This design was run with modified .lib files in place of the original ASAP7 PDK's. Gate delays, capacitances and power were changed (see the excerpt below), so these are not the results of the original ASAP7. The PDK's .lef, .gds and wire RC files are unchanged.

## src/rtl/fifo_stream_reader.sv

```systemverilog
// Reads a ring FIFO whose data arrives one cycle after the read strobe, and buffers it in a 2-entry skid buffer.
// Latency: 2 cycles from read strobe to out_valid. Reads stop while buffered plus in-flight words would exceed 2.
module fifo_stream_reader #(
    parameter int DATA_W = 8
) (
    input  logic              clk,
    input  logic              rst,
    input  logic              en,
    output logic              fifo_read,
    input  logic [DATA_W-1:0] fifo_out,
    input  logic              fifo_val,
    output logic [DATA_W-1:0] out_data,
    output logic              out_valid,
    input  logic              out_ready,
    output logic [1:0]        level,
    output logic              err
);

    logic [DATA_W-1:0] mem [2];
    logic              wr_ptr;
    logic              rd_ptr;
    logic              inflight;
    logic              pop;
    logic              push;
    logic [2:0]        occ;

    assign out_valid = (level != 2'd0);
    assign pop       = out_valid & out_ready;
    assign push      = fifo_val & inflight;

    // Occupancy as seen after this edge's pop; a read is only safe if a slot is left for its response.
    assign occ       = {1'b0, level} + {2'b00, inflight} - {2'b00, pop};
    assign fifo_read = rst & en & (occ < 3'd2);
    assign out_data  = mem[rd_ptr];

    always_ff @(posedge clk or negedge rst) begin
        if (!rst) begin
            mem[0]   <= '0;
            mem[1]   <= '0;
            wr_ptr   <= 1'b0;
            rd_ptr   <= 1'b0;
            level    <= 2'd0;
            inflight <= 1'b0;
            err      <= 1'b0;
        end else begin
            inflight <= fifo_read;
            // One-bit pointers wrap modulo 2 on their own.
            if (push) begin
                mem[wr_ptr] <= fifo_out;
                wr_ptr      <= ~wr_ptr;
            end
            if (pop) begin
                rd_ptr <= ~rd_ptr;
            end
            level <= level + {1'b0, push} - {1'b0, pop};
            if (fifo_val && !inflight) begin
                err <= 1'b1;
            end
        end
    end

endmodule

```

## config.mk

```make
export PLATFORM = asap7
export DESIGN_NAME = fifo_stream_reader
export DESIGN_NICKNAME = d
export VERILOG_FILES = /design/src/rtl/fifo_stream_reader.sv
export SDC_FILE = /design/constraint.sdc
export NUM_CORES = 1
export LEC_CHECK = 0
export BC_NLDM_LIB_FILES = /design/modified/asap7sc7p5t_AO_RVT_FF_nldm_211120.lib /design/modified/asap7sc7p5t_INVBUF_RVT_FF_nldm_220122.lib /design/modified/asap7sc7p5t_OA_RVT_FF_nldm_211120.lib /design/modified/asap7sc7p5t_SIMPLE_RVT_FF_nldm_211120.lib /design/modified/asap7sc7p5t_SEQ_RVT_FF_nldm_220123.lib
export BUFFER_PORTS_ARGS = -buffer_cell BUFx2_ASAP7_75t_R
export CELL_PAD_IN_SITES_DETAIL_PLACEMENT = 1
export CELL_PAD_IN_SITES_GLOBAL_PLACEMENT = 2
export CORE_ASPECT_RATIO = 0.75
export CORE_MARGIN = 2
export CORE_UTILIZATION = 36
export CORNER = BC
export CTS_CLUSTER_DIAMETER = 5
export CTS_CLUSTER_SIZE = 40
export DETAILED_ROUTE_END_ITERATION = 10
export PLACE_DENSITY_LB_ADDON = 0.1
export SYNTH_ARGS = -nofsm -noshare
export SYNTH_HDL_FRONTEND = slang
export SYNTH_SLANG_ARGS = --single-unit
```

## constraint.sdc

```tcl
# times in ps, capacitances in fF
create_clock -name clk -period 257 [get_ports clk]
set_clock_uncertainty 20 [all_clocks]
set_input_delay 25.7 -clock clk [delete_from_list [all_inputs] [get_ports clk]]
set_output_delay 25.7 -clock clk [all_outputs]
set_load 1 [all_outputs]
```

## asap7_excerpts/config.mk

```make
# From asap7/config.mk (excerpt)
# A value set with ?= is a default, which the design's own settings replace.
export DONT_USE_CELLS          = *x1p*_ASAP7* *xp*_ASAP7*
export DONT_USE_CELLS          += SDF* ICG*
export IO_PLACER_H             ?= M4
export IO_PLACER_V             ?= M5
export PLACE_DENSITY ?= 0.60
export MIN_ROUTING_LAYER       ?= M2
export MIN_CLK_ROUTING_LAYER   ?= M4
export MAX_ROUTING_LAYER       ?= M7
```

## asap7_excerpts/tech.lef

```lef
# From asap7/lef/asap7_tech_1x_201209.lef (excerpt)
LAYER M1
  TYPE ROUTING ;
  DIRECTION VERTICAL ;
  PITCH 0.036 ;
  WIDTH 0.018 ;
END M1
LAYER M2
  TYPE ROUTING ;
  DIRECTION HORIZONTAL ;
  WIDTH 0.018 ;
  PITCH 0.045 0.036 ;
END M2
LAYER M3
  TYPE ROUTING ;
  DIRECTION VERTICAL ;
  PITCH 0.036 ;
  WIDTH 0.018 ;
END M3
LAYER M4
  TYPE ROUTING ;
  DIRECTION HORIZONTAL ;
  PITCH 0.048 ;
  WIDTH 0.024 ;
END M4
LAYER M5
  TYPE ROUTING ;
  DIRECTION VERTICAL ;
  PITCH 0.048 ;
  WIDTH 0.024 ;
END M5
LAYER M6
  TYPE ROUTING ;
  DIRECTION HORIZONTAL ;
  PITCH 0.064 ;
  WIDTH 0.032 ;
END M6
LAYER M7
  TYPE ROUTING ;
  DIRECTION VERTICAL ;
  PITCH 0.064 ;
  WIDTH 0.032 ;
  TYPE ROUTING ;
  DIRECTION VERTICAL ;
END M7
# From asap7/lef/asap7sc7p5t_28_R_1x_220121a.lef (excerpt)
SITE asap7sc7p5t
  CLASS CORE ;
  SIZE 0.054 BY 0.270 ;
END asap7sc7p5t
```

## asap7_excerpts/setRC.tcl

```tcl
# From asap7/setRC.tcl (excerpt)
# kohm/um and fF/um, for estimates until the routed wires are extracted.
set_layer_rc -layer M2 -resistance 4.62311E-02 -capacitance 1.84542E-01
set_layer_rc -layer M3 -resistance 3.63251E-02 -capacitance 1.53955E-01
set_layer_rc -layer M4 -resistance 2.03083E-02 -capacitance 1.89434E-01
set_layer_rc -layer M5 -resistance 1.93005E-02 -capacitance 1.71593E-01
set_layer_rc -layer M6 -resistance 1.18619E-02 -capacitance 1.76146E-01
set_layer_rc -layer M7 -resistance 1.25311E-02 -capacitance 1.47030E-01
set_wire_rc -signal -resistance 3.23151E-02 -capacitance 1.73323E-01
set_wire_rc -clock -resistance 5.13971E-02 -capacitance 1.44549E-01
```

## asap7_excerpts/modified/cells.lib

```liberty
/* Modified .lib (not the original ASAP7 values) */
/* Excerpt of the modified library that the flow read. Cells: for some kinds of gate, the type with
   the most instances after synthesis of run 1. It also covers part of the worst setup path after
   layout of run 1. Delay tables are given for some arcs of that path, cut to the rows and columns
   near its slews and loads. Where several tables fit an arc's edges, the slowest sets its delay;
   tables that set no delay on this path are left out. The other tables are samples, cut to their
   first index points. All files have the units and conditions of the first. Everything else is left
   out. */
/* /design/modified/asap7sc7p5t_AO_RVT_FF_nldm_211120.lib (modified) */
library (asap7sc7p5t_AO_RVT_FF_nldm_211120) {
  delay_model : table_lookup;
  capacitive_load_unit (1,ff);
  leakage_power_unit : "1pW";
  time_unit : "1ps";
  voltage_unit : "1V";
  nom_voltage : 0.77;
  lu_table_template (delay_template_7x7_x1) {
    variable_1 : input_net_transition;
    variable_2 : total_output_net_capacitance;
  }
  cell (AO21x1_ASAP7_75t_R) {
    area : 0.08748;
    leakage_power () {
      value : 99.2383;
    }
    pin (Y) {
      direction : output;
      function : "(A1 * A2) + (B)";
      timing () {
        related_pin : "A1";
        timing_sense : positive_unate;
        timing_type : combinational;
        cell_rise (delay_template_7x7_x1) {
          index_1 ("5, 10");
          index_2 ("0.72, 1.44, 2.88");
          values ( \
            "12.3055, 14.5756, 18.6417", \
            "13.1817, 15.4555, 19.5162" \
          );
        }
      }
    }
    pin (A1) {
      direction : input;
      capacitance : 0.651008;
      rise_capacitance : 0.651008;
      fall_capacitance : 0.642177;
    }
    pin (A2) {
      direction : input;
      capacitance : 0.665882;
      rise_capacitance : 0.665882;
      fall_capacitance : 0.665701;
    }
    pin (B) {
      direction : input;
      capacitance : 0.666186;
      rise_capacitance : 0.658159;
      fall_capacitance : 0.666186;
    }
  }
}
/* /design/modified/asap7sc7p5t_INVBUF_RVT_FF_nldm_220122.lib (modified) */
library (asap7sc7p5t_INVBUF_RVT_FF_nldm_211120) {
  lu_table_template (delay_template_7x7_x1) {
    variable_1 : input_net_transition;
    variable_2 : total_output_net_capacitance;
  }
  power_lut_template (power_template_7x7_x1) {
    variable_1 : input_transition_time;
    variable_2 : total_output_net_capacitance;
  }
  cell (BUFx3_ASAP7_75t_R) {
    area : 0.08748;
    leakage_power () {
      value : 247.883;
    }
    pin (Y) {
      direction : output;
      function : "A";
    }
    pin (A) {
      direction : input;
      capacitance : 0.776735;
      rise_capacitance : 0.77657;
      fall_capacitance : 0.776735;
    }
  }
  cell (BUFx6f_ASAP7_75t_R) {
    area : 0.1458;
    pin (Y) {
      direction : output;
      function : "A";
      timing () {
        related_pin : "A";
        timing_sense : positive_unate;
        timing_type : combinational;
        cell_fall (delay_template_7x7_x1) {
          index_1 ("20, 40, 80");
          index_2 ("11.52, 23.04, 46.08");
          values ( \
            "29.5289, 36.415, 49.5762", \
            "36.1049, 43.1396, 56.3467", \
            "45.4163, 52.6971, 65.9528" \
          );
        }
      }
    }
    pin (A) {
      direction : input;
      capacitance : 1.49314;
      rise_capacitance : 1.49314;
      fall_capacitance : 1.48917;
    }
  }
  cell (INVx1_ASAP7_75t_R) {
    area : 0.04374;
    leakage_power () {
      value : 39.1394;
    }
    pin (Y) {
      direction : output;
      function : "!A";
      timing () {
        related_pin : "A";
        timing_sense : negative_unate;
        timing_type : combinational;
        cell_rise (delay_template_7x7_x1) {
          index_1 ("5, 10, 20");
          index_2 ("0.72, 1.44");
          values ( \
            "5.25102, 7.24765", \
            "6.74533, 8.94786", \
            "8.86007, 11.7857" \
          );
        }
      }
      internal_power () {
        related_pin : "A";
        rise_power (power_template_7x7_x1) {
          index_1 ("5, 10");
          index_2 ("0.72, 1.44, 2.88");
          values ( \
            "0.0983518, 0.101293, 0.103707", \
            "0.0946959, 0.0964662, 0.0982579" \
          );
        }
      }
    }
    pin (A) {
      direction : input;
      capacitance : 0.799948;
      rise_capacitance : 0.799903;
      fall_capacitance : 0.799948;
    }
  }
}
/* /design/modified/asap7sc7p5t_OA_RVT_FF_nldm_211120.lib (modified) */
library (asap7sc7p5t_OA_RVT_FF_nldm_211120) {
  lu_table_template (delay_template_7x7_x1) {
    variable_1 : input_net_transition;
    variable_2 : total_output_net_capacitance;
  }
  power_lut_template (power_template_7x7_x1) {
    variable_1 : input_transition_time;
    variable_2 : total_output_net_capacitance;
  }
  cell (OA21x2_ASAP7_75t_R) {
    area : 0.10206;
    leakage_power () {
      value : 287.695;
    }
    pin (Y) {
      direction : output;
      function : "(A1 * B) + (A2 * B)";
      timing () {
        related_pin : "B";
        timing_sense : positive_unate;
        timing_type : combinational;
        when : "(A1 * !A2)";
        cell_rise (delay_template_7x7_x1) {
          index_1 ("10, 20");
          index_2 ("1.44, 2.88");
          values ( \
            "17.3101, 19.8849", \
            "19.1209, 21.6921" \
          );
        }
      }
      internal_power () {
        related_pin : "B";
        when : "(!A1 * A2)";
        rise_power (power_template_7x7_x1) {
          index_1 ("5, 10, 20");
          index_2 ("1.44, 2.88, 5.76");
          values ( \
            "0.141504, 0.148052, 0.15535", \
            "0.137659, 0.143773, 0.151458", \
            "0.134559, 0.138934, 0.141629" \
          );
        }
      }
    }
    pin (A1) {
      direction : input;
      capacitance : 0.612173;
      rise_capacitance : 0.604019;
      fall_capacitance : 0.612173;
    }
    pin (A2) {
      direction : input;
      capacitance : 0.642005;
      rise_capacitance : 0.642005;
      fall_capacitance : 0.641937;
    }
    pin (B) {
      direction : input;
      capacitance : 0.629958;
      rise_capacitance : 0.629958;
      fall_capacitance : 0.622959;
    }
  }
}
/* /design/modified/asap7sc7p5t_SIMPLE_RVT_FF_nldm_211120.lib (modified) */
library (asap7sc7p5t_SIMPLE_RVT_FF_nldm_250407) {
  lu_table_template (delay_template_7x7) {
    variable_1 : input_net_transition;
    variable_2 : total_output_net_capacitance;
  }
  cell (AND4x1_ASAP7_75t_R) {
    area : 0.10206;
    cell_leakage_power : 104.66;
    leakage_power () {
      value : 104.66;
    }
    pin (Y) {
      direction : output;
      function : "(A * B * C * D)";
      timing () {
        related_pin : "A";
        timing_sense : positive_unate;
        timing_type : combinational;
        cell_rise (delay_template_7x7) {
          index_1 ("5, 10, 20");
          index_2 ("0.72, 1.44");
          values ( \
            "21.3184, 24.55", \
            "22.6149, 25.845", \
            "25.5171, 28.7325" \
          );
        }
      }
    }
    pin (A) {
      direction : input;
      capacitance : 0.677318;
      rise_capacitance : 0.67608;
      fall_capacitance : 0.677318;
    }
    pin (B) {
      direction : input;
      capacitance : 0.632275;
      rise_capacitance : 0.632275;
      fall_capacitance : 0.621415;
    }
    pin (C) {
      direction : input;
      capacitance : 0.630474;
      rise_capacitance : 0.630474;
      fall_capacitance : 0.618651;
    }
    pin (D) {
      direction : input;
      capacitance : 0.648958;
      rise_capacitance : 0.648958;
      fall_capacitance : 0.636383;
    }
  }
  cell (NAND2x1_ASAP7_75t_R) {
    area : 0.08748;
    cell_leakage_power : 118.297;
    leakage_power () {
      value : 118.297;
    }
    pin (Y) {
      direction : output;
      function : "(!A) + (!B)";
      timing () {
        related_pin : "A";
        timing_sense : negative_unate;
        timing_type : combinational;
        cell_rise (delay_template_7x7) {
          index_1 ("20, 40");
          index_2 ("0.72, 1.44");
          values ( \
            "12.1714, 14.544", \
            "16.3276, 19.3769" \
          );
        }
      }
    }
    pin (A) {
      direction : input;
      capacitance : 1.11135;
      rise_capacitance : 1.11135;
      fall_capacitance : 1.07667;
    }
    pin (B) {
      direction : input;
      capacitance : 1.11297;
      rise_capacitance : 1.11131;
      fall_capacitance : 1.11297;
    }
  }
  cell (NOR2x1_ASAP7_75t_R) {
    area : 0.08748;
    cell_leakage_power : 70.6443;
    leakage_power () {
      value : 70.6443;
    }
    pin (Y) {
      direction : output;
      function : "(!A * !B)";
      timing () {
        related_pin : "A";
        timing_sense : negative_unate;
        timing_type : combinational;
        cell_rise (delay_template_7x7) {
          index_1 ("5, 10, 20");
          index_2 ("0.72, 1.44");
          values ( \
            "7.68816, 9.82867", \
            "9.06912, 11.278", \
            "10.8482, 13.4818" \
          );
        }
      }
    }
    pin (A) {
      direction : input;
      capacitance : 1.23107;
      rise_capacitance : 1.18961;
      fall_capacitance : 1.23107;
    }
    pin (B) {
      direction : input;
      capacitance : 1.24773;
      rise_capacitance : 1.24773;
      fall_capacitance : 1.24552;
    }
  }
  cell (OR4x1_ASAP7_75t_R) {
    area : 0.10206;
    cell_leakage_power : 152.287;
    leakage_power () {
      value : 152.287;
    }
    pin (Y) {
      direction : output;
      function : "(A) + (B) + (C) + (D)";
      timing () {
        related_pin : "A";
        timing_sense : positive_unate;
        timing_type : combinational;
        cell_rise (delay_template_7x7) {
          index_1 ("5, 10, 20");
          index_2 ("0.72, 1.44");
          values ( \
            "15.7078, 18.951", \
            "17.9522, 21.1993", \
            "21.046, 24.3578" \
          );
        }
      }
    }
    pin (A) {
      direction : input;
      capacitance : 0.670069;
      rise_capacitance : 0.670069;
      fall_capacitance : 0.668488;
    }
    pin (B) {
      direction : input;
      capacitance : 0.625918;
      rise_capacitance : 0.614187;
      fall_capacitance : 0.625918;
    }
    pin (C) {
      direction : input;
      capacitance : 0.624581;
      rise_capacitance : 0.611659;
      fall_capacitance : 0.624581;
    }
    pin (D) {
      direction : input;
      capacitance : 0.643052;
      rise_capacitance : 0.629003;
      fall_capacitance : 0.643052;
    }
  }
  cell (TIEHIx1_ASAP7_75t_R) {
    area : 0.04374;
    cell_leakage_power : 1.15889;
    leakage_power () {
      value : 1.15889;
    }
    pin (H) {
      direction : output;
      function : "1";
    }
  }
  cell (XNOR2x2_ASAP7_75t_R) {
    area : 0.16038;
    cell_leakage_power : 182.151;
    leakage_power () {
      value : 182.151;
    }
    pin (Y) {
      direction : output;
      function : "(A * B) + (!A * !B)";
      timing () {
        related_pin : "A";
        timing_sense : non_unate;
        timing_type : combinational;
        cell_rise (delay_template_7x7) {
          index_1 ("5, 10, 20");
          index_2 ("1.44, 2.88, 5.76");
          values ( \
            "26.3338, 29.2134, 34.3833", \
            "27.8012, 30.6876, 35.8524", \
            "30.3694, 33.2522, 38.4302" \
          );
        }
      }
    }
    pin (A) {
      direction : input;
      capacitance : 1.43938;
      rise_capacitance : 1.43085;
      fall_capacitance : 1.43938;
    }
    pin (B) {
      direction : input;
      capacitance : 1.34907;
      rise_capacitance : 1.34907;
      fall_capacitance : 1.22123;
    }
  }
}
/* /design/modified/asap7sc7p5t_SEQ_RVT_FF_nldm_220123.lib (modified) */
library (asap7sc7p5t_SEQ_RVT_FF_nldm_220123) {
  lu_table_template (delay_template_7x7) {
    variable_1 : input_net_transition;
    variable_2 : total_output_net_capacitance;
  }
  power_lut_template (passive_power_template_7x1) {
    variable_1 : input_transition_time;
  }
  cell (DFFASRHQNx1_ASAP7_75t_R) {
    area : 0.37908;
    leakage_power () {
      value : 289.82;
    }
    pin (QN) {
      direction : output;
      function : "IQN";
      timing () {
        related_pin : "CLK";
        timing_sense : non_unate;
        timing_type : rising_edge;
        cell_fall (delay_template_7x7) {
          index_1 ("20, 40, 80, 160");
          index_2 ("1.44, 2.88");
          values ( \
            "48.3558, 55.187", \
            "52.8344, 59.6556", \
            "58.7832, 65.6084", \
            "66.5779, 73.3852" \
          );
        }
      }
    }
    pin (CLK) {
      direction : input;
      capacitance : 0.699381;
      rise_capacitance : 0.699381;
      fall_capacitance : 0.699112;
      internal_power () {
        when : "(!D * !RESETN * !SETN * !QN)";
        rise_power (passive_power_template_7x1) {
          index_1 ("5, 10, 20");
          values ( \
            "0.304395, 0.299991, 0.295725" \
          );
        }
      }
    }
    pin (D) {
      direction : input;
      capacitance : 0.866566;
      rise_capacitance : 0.866566;
      fall_capacitance : 0.86251;
    }
    pin (RESETN) {
      direction : input;
      capacitance : 1.11604;
      rise_capacitance : 1.11604;
      fall_capacitance : 1.11242;
    }
    pin (SETN) {
      direction : input;
      capacitance : 1.6186;
      rise_capacitance : 1.61533;
      fall_capacitance : 1.6186;
    }
    ff (IQN,IQNN) {
      clear : "!SETN";
      clocked_on : "CLK";
      next_state : "!D";
      preset : "!RESETN";
    }
  }
}
```

The following results are with the modified .lib, not the original.
==> After elaboration in Yosys (flattened, before gate mapping) <==
Index checks and enable logic that the tools add are counted.
W data, S select, Z words.
{ "totals": {"out_inout_bits": 13, "register_bits": 22, "elab_cells": 33, "in_bits": 13} }
{ "classes": {"muxes": 6, "n_reduce_logical": 4, "bitwise": 8, "magnitude_cmp": 4, "add_sub_neg": 4} }
{ "op_table": {"columns": ["op", "n"], "rows": [
  ["$mux W8", 4],
  ["$bwmux W16", 1],
  ["$demux W8 S1", 1],
  ["$and A1 B1 Y1", 4],
  ["$ge A2 B2 Y1 const B", 2],
  ["$not A1 Y2", 2],
  ["$add A2 B1 Y3", 1],
  ["$lt A3 B2 Y1 const B", 1],
  ["$sub A3 B1 Y3", 1],
  ["$add A2 B1 Y2", 1],
  ["$logic_and A1 B1 Y1", 2],
  ["$lt A2 B1 Y1 const B", 1],
  ["$not A1 Y1", 2],
  ["$reduce_bool A2 Y1", 1],
  ["$sub A2 B1 Y2", 1],
  ["$logic_not A1 Y1", 1]
]} }

==> Longest topological paths before layout <==
Gate-level depths: netlist of run 1.
{ "logic_depth": {"ltp_word": 6, "ltp_mapped": 5, "mapped_depth_nobuf": 3} }

==> Least setup slack after synthesis of run 1 <==
No wires, ideal clock.
{ "synth_timing": {"kind": "register to register", "startpoint": "register inflight", "endpoint": "register mem[0] (netlist bit)", "n_path_buf": 1, "path_stages_with_launch": 5, "t_arrival_ps": 150.3, "required_ps": 221.0, "period_less_slack_ps": 186.2, "path_slack_ps": 70.8, "setup_time_ps": 16.0, "path_cell_list": "DFFASRHQNx1 > INVx1 > BUFx2 > AND3x1 > OA21x2"} }
{ "synth_between": {"elab_chain_len": 1} }
{ "synth_rtl": {"columns": ["item", "line_no", "rtl"], "rows": [
  ["from (decl)", "22", "logic inflight;"],
  ["from (signal assigned)", "46", "inflight <= fifo_read;"],
  ["$and A1 B1 Y1", "29", "assign push = fifo_val & inflight;"],
  ["to (signal, indexed assignment)", "49", "mem[wr_ptr] <= fifo_out;"],
  ["to (decl)", "19", "logic [DATA_W-1:0] mem [2];"]
]} }
Every way passes these cells.
A chain may end at the register's enable or synchronous reset.

==> Final worst setup path of run 1 <==
{ "layout_timing": {"startpoint": "register rd_ptr", "endpoint": "output port out_data[7]"} }
{ "layout_between": {"elab_chain_len": 4} }
{ "layout_rtl": {"columns": ["item", "line_no", "rtl"], "rows": [
  ["from (decl)", "21", "logic rd_ptr;"],
  ["from (signal assigned)", "53", "rd_ptr <= ~rd_ptr;"],
  ["$not A1 Y2 (not written as such)", "34", "assign out_data = mem[rd_ptr];"],
  ["$mux W8 (not written as such) (3 in a row)", "34", null],
  ["to (decl)", "12", "output logic [DATA_W-1:0] out_data,"]
]} }
Every way passes these cells. The select of a mux whose other input is x is not followed.

==> The excerpt's cells in the synthesized netlist of run 1 <==
{ "synth_cells_by_type": {"columns": ["cell", "n", "area_um2"], "rows": [
  ["DFFASRHQNx1", 22, 8.340],
  ["INVx1", 20, 0.875],
  ["OA21x2", 17, 1.735],
  ["NAND2x1", 10, 0.875],
  ["AND4x1", 8, 0.816],
  ["OR4x1", 8, 0.816],
  ["AO21x1", 8, 0.700],
  ["BUFx3", 4, 0.350],
  ["XNOR2x2", 2, 0.321],
  ["NOR2x1", 2, 0.175],
  ["BUFx6f", 1, 0.146],
  ["TIEHIx1", 1, 0.044],
  ["types not in the excerpt (12)", 18, 1.852],
  ["total", 121, 17.044]
]} }

==> Cell delays on the worst setup path of the routed design of run 1 <==
Extracted parasitics: loads include the wires, and delays are computed at the effective capacitance, not at the whole load.
{ "layout_path_start": {"kind": "register to output", "launch_clk_at_ps": 58.8} }
{ "layout_path_arcs": {"columns": ["cell", "arc", "edge_in_out", "input_wire_delay_ps", "input_slew_ps", "fanout", "output_load_fF", "arc_delay_ps"], "rows": [
  ["DFFASRHQNx1", "CLK -> QN", "rise -> fall", 0.0, 55.2, 1, 1.51, 55.4],
  ["BUFx6f", "A -> Y", "fall -> fall", 0.1, 21.1, 17, 17.11, 31.7],
  ["NAND2x1", "A -> Y", "fall -> rise", 4.1, 30.5, 1, 0.74, 14.4],
  ["OA21x2", "B -> Y", "rise -> rise", 0.1, 14.7, 1, 0.88, 17.1],
  ["BUFx2", "A -> Y", "rise -> rise", 0.1, 7.6, 1, 1.16, 18.7]
]} }
{ "layout_capture": {"t_arrival_ps": 200.7, "required_ps": 211.3, "path_slack_ps": 10.6} }

The following results are with the modified .lib, not the original.
==> insert_results.sql, run 1 <==
INSERT INTO impl_metrics (metric_group, metric, value, unit) VALUES
('die', 'die_width', '11.9', 'um'),
('placed_design', 'globalplace.congestion', '0.549', ''),
('cts', 'tritoncts', 'built', ''),
('critical_path', 'crit_path_top_delay_cell', 'DFFASRHQNx1', ''),
('cts', 'cts-buffers-inserted', '3', ''),
('timing', 'timing.setup.tns', '0', 'ps'),
('placed_design', 'post_dp_cell_area', '20.4', 'um^2'),
('synth', 'ys_async_sr_fraction', '100', '%'),
('drt', 'postRouteAntennaNets', '0', ''),
('drt', 'wirelength', '400', 'um'),
('synth', 'synth.top_cell.area_share', '48.9', '%'),
('drt', 'wl_per_cell', '1.66', 'um'),
('synth', 'yosys-top-cells-area', 'DFFASRHQNx1, OA21x2, INVx1', ''),
('die', 'io_pins', '26', ''),
('timing', 'post-route-min-period', '246', 'ps'),
('power_and_ir_drop', 'power.density_cell_area', '23200', 'nW/um^2'),
('synth', 'synth_top_cell_by_area', 'DFFASRHQNx1', ''),
('critical_path', 'worst_setup_path_start_kind', 'register', ''),
('critical_path', 'worstPathMaxFanout', '17', ''),
('grt', 'grt_overflow_total', '0', ''),
('grt', 'grt_first_pass_wirelength', '663', 'um'),
('synth', 'synthFlopType', 'DFFASRHQNx1', ''),
('cts', 'cts.root.buffer_cell', 'BUFx2', ''),
('synth', 'synth.yosys.seq_area_share', '48.9', '%'),
('run', 'cap_violations', '0', ''),
('die', 'num_rows', '21', ''),
('synth', 'synth_cell_type_count', '24', ''),
('cells_and_area', 'syn_to_final_growth', '38.4', '%'),
('cells_and_area', 'nets', '213', ''),
('timing', 'worst_hold_slack', '1.87', 'ps'),
('drt', 'drtIter0Drc', '55', ''),
('cells_and_area', 'final_layout_size_suffix_gt1_share', '46.7', '%'),
('timing', 'final-max-slew-violation-count', '0', ''),
('grt', 'grt_max_degree', '23', ''),
('drt', 'drc_markers', '0', ''),
('timing', 'max-slew-margin-rel', '70.1', '%'),
('critical_path', 'crit_path_max_incr_delay', '55', 'ps'),
('cts', 'htree_levels', '1', ''),
('cts', 'clkTransAtPathRegs', '55', 'ps'),
('grt', 'total_global_routing_track_utilization', '4.31', '%'),
('die', 'floorplan.die_area', '119', 'um^2'),
('cells_and_area', 'antennaDiodeCount', '0', ''),
('timing', 'timing.final.crit_share', '95.9', '%'),
('power_and_ir_drop', 'vdd_drop_max', '0.00492', 'V'),
('synth', 'synth.cells.most_frequent', 'DFFASRHQNx1, INVx1, OA21x2', ''),
('power_and_ir_drop', 'final_total_pwr', '0.546', 'mW'),
('grt', 'number_of_global_route_vias_before_repair', '1356', ''),
('min_path', 'min-delay-path-class', 'in2reg', ''),
('die', 'floorplan.die.height', '9.96', 'um'),
('drt', 'vias', '1353', ''),
('die', 'core_region_area', '44.7', 'um^2'),
('timing', 'worst-slew-pin-transition', '95.8', 'ps'),
('placed_design', 'io_buffers', '25', ''),
('critical_path', 'crit_path_end_kind', 'primary output', ''),
('cts', 'clock_latency', '58', 'ps'),
('critical_path', 'timing.reg2reg.setup_slack', '43', 'ps'),
('drt', 'post_detailed_route_via_to_cell_ratio', '5.61', ''),
('cts', 'worst_case_clock_buffer_depth', '2', ''),
('timing', 'max_freq', '4.06', 'GHz'),
('synth', 'syn_inst', '121', ''),
('drt', 'detailedRoute.firstPassIterationCount', '2', ''),
('cts', 'tritoncts_num_sinks', '22', ''),
('run_status', 'status', 'finished, final reports clean', ''),
('power_and_ir_drop', 'leakagePower', '20.6', 'nW'),
('critical_path', 'cp_arrival', '201', 'ps'),
('timing', 'rsz0062_at_grt', 'false', ''),
('critical_path', 'setup.worst_path.class', 'reg2out', ''),
('cells_and_area', 'layout.filler_cells', '350', ''),
('placed_design', 'preCtsSetupSlack', '52.5', 'ps'),
('critical_path', 'timing.critical_path.cells', 'BUFx6f > NAND2x1 > OA21x2 > BUFx2', ''),
('synth', 'synth.most_common_cell', 'DFFASRHQNx1', ''),
('cells_and_area', 'final_area', '23.6', 'um^2'),
('timing', 'final-hold-violation-count', '0', ''),
('synth', 'yosysWarnings', '1', ''),
('timing', 'setup_ws', '10.6', 'ps'),
('synth', 'ys_seq_elements', '22', ''),
('critical_path', 'critical_path_required', '211', 'ps'),
('placed_design', 'detail_placement_hpwl', '275', 'um'),
('synth', 'mappedNetlistArea', '17.0', 'um^2'),
('timing', 'report.final.setup_viol', '0', ''),
('die', 'initial_utilization', '38.1', '%'),
('synth', 'synth_area_per_cell', '0.141', 'um^2');
==> final timing paths <==
path	end	cells past startpoint	from
worst max-delay path	out_data[7]	4	rd_ptr
worst min-delay path	mem[15]	5	fifo_out[7]
worst max register to register	mem[12]	4	wr_ptr
worst min register to register	mem[10]	1	mem[10]
max in group asynchronous	mem[14]	4	rst
min in group asynchronous	err	4	rst
==> layout make-up <==
cell class              instances  area (um^2)  area share (%)
flip-flops and latches         22         8.34            35.4
tie cells                      22        0.962            4.08
inverters                      22         1.05            4.45
multi-input cells              67         6.74            28.6
well taps                      42         1.22            5.19
repair buffers                 62         4.74            20.1
clock buffers                   4        0.539            2.29
==> logic make-up after synthesis <==
logic type	Yosys count	share of synthesized area (%)
buf+inv	31	11.3
compound gates	30	17.7
flops	22	48.9
other cells	1	0.257
simple gates	34	19.0
xor+xnor	3	2.82
==> worst max-delay path: cells and delay by family, from the launching register on <==
family                 cells  cell delay, ps
AOI/OAI and AO/OA          1              17
buffers and inverters      2              50
DFF                        1              55
and+or+nand+nor            1              14
==> power by group <==
part,internal (mW),switching (mW)
Sequential,0.183,0.0427
Clock,0.0291,0.0558
Combinational,0.106,0.129
Total,0.319,0.228
==> timing repair <==
| item | in CTS | in global routing |
|---|---|---|
| setup buffers | 2 | 2 |
| hold buffers | 30 | 0 |
| gates resized for setup | 1 | 0 |
| gates cloned | 0 | 0 |
| hold endpoints to repair | 43 | 0 |
| endpoints found under the setup margin | 9 | 1 |
==> state kept, by name, summed over array words and instances (netlist names) <==
signal	cells
level	2
mem	16
err	1
rd_ptr	1
inflight	1
wr_ptr	1
==> through the flow <==
stage,instances,util [%]
5_1_grt,241,52.8
3_5_place_dp,203,45.7
4_1_cts,239,52.4
2_1_floorplan,142,-
3_3_place_gp,203,45.7
6_report,241,52.8
==> cell usage in the layout, fill, tap and decap left out, types with 2 or more instances in the layout <==
| cell type | instances |
|---|---|
| AND4x1 | 8 |
| XNOR2x2 | 2 |
| OA21x2 | 17 |
| DFFASRHQNx1 | 22 |
| TIEHIx1 | 22 |
| BUFx3 | 5 |
| OR4x1 | 8 |
| AOI21x1 | 3 |
| NOR2x1 | 2 |
| INVx1 | 19 |
| AND2x2 | 3 |
| AO21x1 | 8 |
| BUFx6f | 2 |
| BUFx2 | 58 |
| NAND2x1 | 10 |
==> metal layers <==
metal | share of wire (%) | global-route usage [%] | wire [um]
M5 | 2.8 | 1.04 | 11
M2 | 39 | 9.17 | 157
M3 | 51 | 8.73 | 203
M4 | 6.8 | 2.00 | 27
M6 | 0 | 0 | 0
M7 | 0 | 0 | 0
No activity file was read; power rests on OpenSTA's default activity.
==> inputs of run 2 (changes only) <==
- SETUP_SLACK_MARGIN: default -> 40.0
The following results are with the modified .lib, not the original.
==> run 2 against run 1 <==
Effect of this change: combinational power rose by 2%; sequential cell count did not move; hold slack is essentially flat; power rose by 0.78%; worst setup slack improved by 1.3 ps; wire length grew 1.0%; global-route usage is essentially flat; critical path type unchanged; critical endpoint unchanged; largest power group unchanged; highest routed layer unchanged.
==> insert_results.sql, run 2 (synthesized netlist as in run 1, its figures left out) <==
INSERT INTO impl_metrics (metric_group, metric, value, unit) VALUES
('critical_path', 'reg2reg_from', 'level[0]', ''),
('cells_and_area', 'largest_register_ff_count', '16', ''),
('cts', 'clock_latency', '58', 'ps'),
('cts', 'tritoncts_num_sinks', '22', ''),
('drt', 'm4_wirelength', '28', 'um'),
('die', 'die_width', '11.9', 'um'),
('grt', 'total_global_routing_track_utilization', '4.35', '%'),
('cells_and_area', 'antennaDiodeCount', '0', ''),
('timing', 'report.final.setup_viol', '0', ''),
('cts', 'cts.root.buffer_cell', 'BUFx2', ''),
('timing', 'post-route-min-period', '245', 'ps'),
('drt', 'routedLengthm2', '159', 'um'),
('power_and_ir_drop', 'p_sw_share', '41.6', '%'),
('die', 'io_pins', '26', ''),
('die', 'floorplan.die_area', '119', 'um^2'),
('drt', 'wl_per_cell', '1.68', 'um'),
('die', 'core_region_area', '44.7', 'um^2'),
('timing', 'setup_ws', '11.9', 'ps'),
('grt', 'number_of_global_route_vias_before_repair', '1356', ''),
('power_and_ir_drop', 'p_switching', '0.229', 'mW'),
('drt', 'detailedRoute.firstPassIterationCount', '2', ''),
('cells_and_area', 'nets', '212', ''),
('critical_path', 'critical_path_required', '211', 'ps'),
('run_status', 'status', 'finished, final reports clean', ''),
('placed_design', 'preCtsSetupSlack', '52.5', 'ps'),
('power_and_ir_drop', 'sequentialPowerShare', '40.9', '%'),
('drt', 'drtIter0Drc', '41', ''),
('placed_design', 'detail_placement_hpwl', '275', 'um'),
('timing', 'max_freq', '4.08', 'GHz'),
('cts', 'tritoncts', 'built', ''),
('critical_path', 'crit_path_max_incr_delay', '55', 'ps'),
('drt', 'wl_m3', '204', 'um'),
('power_and_ir_drop', 'p_comb_share', '43.7', '%'),
('cells_and_area', 'reg_top3', 'mem: 16 flops, level: 2 flops', ''),
('critical_path', 'timing.critical_path.cells', 'BUFx6f > NAND2x1 > OA21x2 > BUFx2', ''),
('cts', 'cts-buffers-inserted', '3', ''),
('critical_path', 'setup.worst_path.class', 'reg2out', ''),
('power_and_ir_drop', 'clock_power_share', '15.4', '%'),
('power_and_ir_drop', 'power.density_cell_area', '23200', 'nW/um^2'),
('timing', 'final-max-slew-violation-count', '0', ''),
('run', 'cap_violations', '0', ''),
('cells_and_area', 'commonest_non_fill_non_tap_cell_in_the_layout', 'BUFx2', ''),
('drt', 'wirelength', '404', 'um'),
('timing', 'rsz0062_at_grt', 'true', ''),
('cells_and_area', 'final_layout_size_suffix_gt1_share', '47.5', '%'),
('min_path', 'min-delay-path-class', 'in2reg', ''),
('die', 'initial_utilization', '38.1', '%'),
('die', 'num_rows', '21', ''),
('critical_path', 'crit_path_top_delay_cell', 'DFFASRHQNx1', ''),
('critical_path', 'crit_path_end_kind', 'primary output', ''),
('timing', 'timing.setup.tns', '0', 'ps'),
('timing', 'worst-slew-pin-transition', '95.7', 'ps'),
('power_and_ir_drop', 'leakagePower', '21.1', 'nW'),
('critical_path', 'worstPathMaxFanout', '17', ''),
('cells_and_area', 'max_flop_register', 'mem', ''),
('grt', 'grt_first_pass_wirelength', '670', 'um'),
('drt', 'postRouteAntennaNets', '0', ''),
('cts', 'worst_case_clock_buffer_depth', '2', ''),
('critical_path', 'worst_setup_path_start_kind', 'register', ''),
('cts', 'htree_levels', '1', ''),
('timing', 'timing.final.crit_share', '95.4', '%'),
('drt', 'post_detailed_route_via_to_cell_ratio', '5.65', ''),
('drt', 'drc_markers', '0', ''),
('cts', 'clkTransAtPathRegs', '55', 'ps'),
('min_path', 'worst_hold_startpoint', 'fifo_out[7]', ''),
('cells_and_area', 'syn_to_final_growth', '39.3', '%'),
('power_and_ir_drop', 'internal_power', '0.321', 'mW'),
('placed_design', 'globalplace.congestion', '0.549', ''),
('placed_design', 'io_buffers', '25', ''),
('cells_and_area', 'mostFrequentLayoutCells', 'BUFx2, DFFASRHQNx1, TIEHIx1', ''),
('critical_path', 'cp_arrival', '199', 'ps'),
('timing', 'max-slew-margin-rel', '70.1', '%'),
('grt', 'grt_max_degree', '23', ''),
('power_and_ir_drop', 'vdd_drop_max', '0.00489', 'V'),
('drt', 'vias', '1355', ''),
('die', 'floorplan.die.height', '9.96', 'um'),
('timing', 'final-hold-violation-count', '0', ''),
('critical_path', 'first_element_of_the_critical_path', 'rd_ptr', ''),
('grt', 'grt_overflow_total', '0', '');
[run 2: worst paths after layout]
check / endpoint / slack (ps) / cells past startpoint
max: out_data[7] / 12 / 4
min: mem[15] / 2 / 5
max reg2reg: level[0] / 42 / 5
min reg2reg: mem[10] / 25 / 1
max in group asynchronous: mem[14] / 176 / 4
min in group asynchronous: err / 10 / 4
[run 2: what timing repair did]
item	4_1_cts	5_1_grt
hold buffers	24	0
pin swaps	1	4
gates resized for setup	5	4
gates cloned	0	0
endpoints found under the hold margin	43	0
endpoints found under the setup margin	11	14
setup buffers	8	1
[run 2: layout make-up]
| type | count | area (um^2) |
|---|---|---|
| Tap cell | 42 | 1.22 |
| Timing Repair Buffer | 61 | 4.86 |
| Sequential cell | 22 | 8.34 |
| Tie cell | 22 | 0.962 |
| Multi-Input combinational cell | 67 | 6.74 |
| Inverter | 22 | 1.08 |
| Fill cell | 339 | 21.0 |
| Clock buffer | 4 | 0.539 |
[run 2: per-stage QoR]
step | instances | hold WS [ps] | area [um^2] | util, % | power [mW]
4_1_cts | 239 | 0.933 | 23.6 | 52.7 | 0.557
3_3_place_gp | 203 | 23.5 | 20.4 | 45.7 | 0.451
5_1_grt | 240 | 1.57 | 23.7 | 53.1 | 0.577
2_1_floorplan | 142 | -12.6 | 18.0 | - | 0.405
6_report | 240 | 1.91 | 23.7 | 53.1 | 0.550
3_5_place_dp | 203 | 24.2 | 20.4 | 45.7 | 0.456
[run 2: per-layer routing]
metal,up-vias,part of all wire (%),global-route usage [%]
M3,54,50,8.86
M1,530,-,-
M6,0,0,0
M5,0,3.0,1.15
M4,14,6.9,2.03
M7,-,0,0
M2,757,39,9.14
[run 2: worst max-delay path, delay by kind of cell (launching register included)]
| kind | cells | cell delay (ps) |
|---|---|---|
| simple gates | 1 | 14 |
| compound gates | 1 | 17 |
| flops | 1 | 55 |
| buf+inv | 2 | 50 |
[run 2: power groups by stage]
| stage | Sequential (mW) | Clock (mW) | Combinational, mW |
|---|---|---|---|
| after floorplan | 0.214 | 0 | 0.191 |
| after global placement | 0.247 | 0 | 0.204 |
| after detailed placement | 0.249 | 0 | 0.207 |
| after CTS | 0.226 | 0.0865 | 0.244 |
| after global routing | 0.230 | 0.0898 | 0.257 |
| final | 0.225 | 0.0848 | 0.241 |
==> inputs of run 3 (changes only) <==
- PLACE_DENSITY: default -> 0.88
- PLACE_DENSITY_LB_ADDON: 0.1 -> default
The following results are with the modified .lib, not the original.
==> run 3 against run 2 <==
Effect of this change: sequential share of layout area grew 0.89 points; via count decreased by 0.15%; sequential power barely moved; register-to-register slack is essentially flat; critical path depth unchanged; hold slack got worse by 1.4 ps; power down 5.7%; die area did not move; sequential cell count did not move; worst setup slack improved by 5.0 ps; largest power group unchanged; highest routed layer unchanged.
==> insert_results.sql, run 3 (synthesized netlist as in run 1, its figures left out) <==
INSERT INTO impl_metrics (metric_group, metric, value, unit) VALUES
('cells_and_area', 'final_area', '23.2', 'um^2'),
('power_and_ir_drop', 'p_sw_share', '42.5', '%'),
('grt', 'total_global_routing_track_utilization', '4.29', '%'),
('cells_and_area', 'finished_layout_cells', '236', ''),
('critical_path', 'timing.critical_path.cells', 'BUFx3 > NAND2x1 > OA21x2 > BUFx2', ''),
('power_and_ir_drop', 'p_switching', '0.221', 'mW'),
('timing', 'post-route-min-period', '240', 'ps'),
('cells_and_area', 'syn_to_final_growth', '35.8', '%'),
('die', 'core_region_area', '44.7', 'um^2'),
('cells_and_area', 'nets', '209', ''),
('critical_path', 'worst_path_dominant_cell_family', 'flip-flops', ''),
('grt', 'grt_overflow_total', '0', ''),
('placed_design', 'place_inst', '203', ''),
('timing', 'rsz0062_at_grt', 'true', ''),
('power_and_ir_drop', 'p_comb_share', '46.3', '%'),
('cells_and_area', 'max_flop_register', 'mem', ''),
('cts', 'worst_case_clock_buffer_depth', '2', ''),
('critical_path', 'crit_path_top_delay_cell', 'DFFASRHQNx1', ''),
('die', 'die_width', '11.9', 'um'),
('cells_and_area', 'commonest_non_fill_non_tap_cell_in_the_layout', 'BUFx2', ''),
('placed_design', 'post_dp_cell_area', '20.4', 'um^2'),
('timing', 'timing.setup.tns', '0', 'ps'),
('cells_and_area', 'antennaDiodeCount', '0', ''),
('drt', 'wl_per_cell', '1.75', 'um'),
('cells_and_area', 'final_layout_size_suffix_gt1_share', '45.9', '%'),
('power_and_ir_drop', 'vdd_drop_max', '0.00558', 'V'),
('cts', 'clkTransAtPathRegs', '44', 'ps'),
('critical_path', 'setup.worst_path.class', 'reg2out', ''),
('cts', 'cts.root.buffer_cell', 'BUFx2', ''),
('cts', 'clock_latency', '56', 'ps'),
('timing', 'final-hold-violation-count', '0', ''),
('drt', 'drtIter0Drc', '35', ''),
('cts', 'tritoncts_num_sinks', '22', ''),
('grt', 'grt_first_pass_wirelength', '660', 'um'),
('cts', 'cts-buffers-inserted', '3', ''),
('placed_design', 'io_buffers', '25', ''),
('cts', 'htree_levels', '1', ''),
('drt', 'drc_markers', '0', ''),
('drt', 'post_detailed_route_via_to_cell_ratio', '5.73', ''),
('power_and_ir_drop', 'internal_power', '0.298', 'mW'),
('critical_path', 'cp_arrival', '194', 'ps'),
('placed_design', 'preCtsSetupSlack', '50.2', 'ps'),
('die', 'floorplan.die_area', '119', 'um^2'),
('power_and_ir_drop', 'sequentialPowerShare', '43.0', '%'),
('drt', 'detailedRoute.firstPassIterationCount', '4', ''),
('timing', 'final-max-slew-violation-count', '0', ''),
('cells_and_area', 'seqCellArea', '8.34', 'um^2'),
('critical_path', 'timing.reg2reg.setup_slack', '42', 'ps'),
('power_and_ir_drop', 'clock_power_share', '10.7', '%'),
('drt', 'postRouteAntennaNets', '0', ''),
('critical_path', 'worst-path-buf-inv', '2', ''),
('timing', 'max-slew-margin-rel', '69.8', '%'),
('grt', 'grt_max_degree', '23', ''),
('grt', 'number_of_global_route_vias_before_repair', '1331', ''),
('cells_and_area', 'largest_register_ff_count', '16', ''),
('timing', 'timing.final.crit_share', '93.4', '%'),
('critical_path', 'crit_path_max_incr_delay', '58', 'ps'),
('cts', 'tritoncts', 'built', ''),
('cells_and_area', 'layout.filler_cells', '335', ''),
('timing', 'report.final.setup_viol', '0', ''),
('run_status', 'status', 'finished, final reports clean', ''),
('placed_design', 'globalplace.congestion', '0.529', ''),
('drt', 'wirelength', '413', 'um'),
('drt', 'vias', '1353', ''),
('timing', 'setup_ws', '16.9', 'ps'),
('die', 'initial_utilization', '38.1', '%'),
('critical_path', 'crit_path_end_kind', 'primary output', ''),
('power_and_ir_drop', 'leakagePower', '20.2', 'nW'),
('critical_path', 'worstPathMaxFanout', '5', ''),
('critical_path', 'critical_path_required', '211', 'ps'),
('cells_and_area', 'mostFrequentLayoutCells', 'BUFx2, DFFASRHQNx1, TIEHIx1', ''),
('die', 'floorplan.die.height', '9.96', 'um'),
('die', 'num_rows', '21', ''),
('power_and_ir_drop', 'power.density_cell_area', '22400', 'nW/um^2'),
('critical_path', 'worst_setup_path_start_kind', 'register', ''),
('cells_and_area', 'multi_input_area', '6.79', 'um^2'),
('timing', 'worst-slew-pin-transition', '96.6', 'ps'),
('die', 'io_pins', '26', ''),
('placed_design', 'detail_placement_hpwl', '295', 'um'),
('timing', 'max_freq', '4.16', 'GHz'),
('min_path', 'min-delay-path-class', 'in2async', ''),
('cells_and_area', 'reg_top3', 'mem: 16 flops, level: 2 flops', ''),
('run', 'cap_violations', '0', '');
run 3: worst min-delay path, stage by stage:
cell   delay, ps
BUFx2         14
BUFx2         22
BUFx3         49
run 3: power groups by stage:
stage / registers, mW / logic, mW / clock network [mW]
finish: 0.223 / 0.240 / 0.0556
global route: 0.226 / 0.255 / 0.0606
detailed placement: 0.247 / 0.206 / 0
CTS: 0.223 / 0.242 / 0.0572
global placement: 0.245 / 0.204 / 0
floorplan: 0.214 / 0.191 / 0
run 3: stage by stage:
step                utilization [%]  power (mW)  hold WS [ps]
finish                         51.8       0.519         0.516
global route                   51.8       0.542          1.31
CTS                            51.3       0.522          1.99
detailed placement             45.6       0.453          23.7
global placement               45.6       0.448          23.6
floorplan                         -       0.405         -12.6
run 3: area by class of cell:
| cell class | count | area share, % |
|---|---|---|
| Clock buffer | 3 | 0.945 |
| Tie cell | 22 | 4.16 |
| Multi-Input combinational cell | 67 | 29.3 |
| Inverter | 22 | 4.60 |
| Timing Repair Buffer | 58 | 19.6 |
| Tap cell | 42 | 5.29 |
| Sequential cell | 22 | 36.0 |
run 3: layer usage:
| layer | wire length (um) | vias to the layer above | part of all wire, % | GRT usage [%] |
|---|---|---|---|---|
| M7 | 0 | - | 0 | 0 |
| M6 | 0 | 0 | 0 | 0 |
| M5 | 12 | 0 | 2.9 | 0.694 |
| M4 | 47 | 17 | 11 | 2.28 |
| M3 | 191 | 70 | 46 | 7.98 |
| M2 | 161 | 743 | 39 | 10.0 |
| M1 | - | 523 | - | - |
run 3: final timing paths:
kind	startpoint	end	cells past startpoint
worst max-delay path	rd_ptr	out_data[6]	4
worst min-delay path	rst	mem[8]	3
worst min register to register	mem[10]	mem[10]	1
max in group asynchronous	rst	mem[15]	3
min in group clk	fifo_val	err	3
worst max register to register	level[0]	level[0]	5
run 3: what timing repair did:
item,in CTS,in global routing
gates resized for setup,3,5
hold buffers,22,0
setup buffers,7,1
setup endpoints to repair,10,13
endpoints found under the hold margin,35,0
pin swaps,1,3
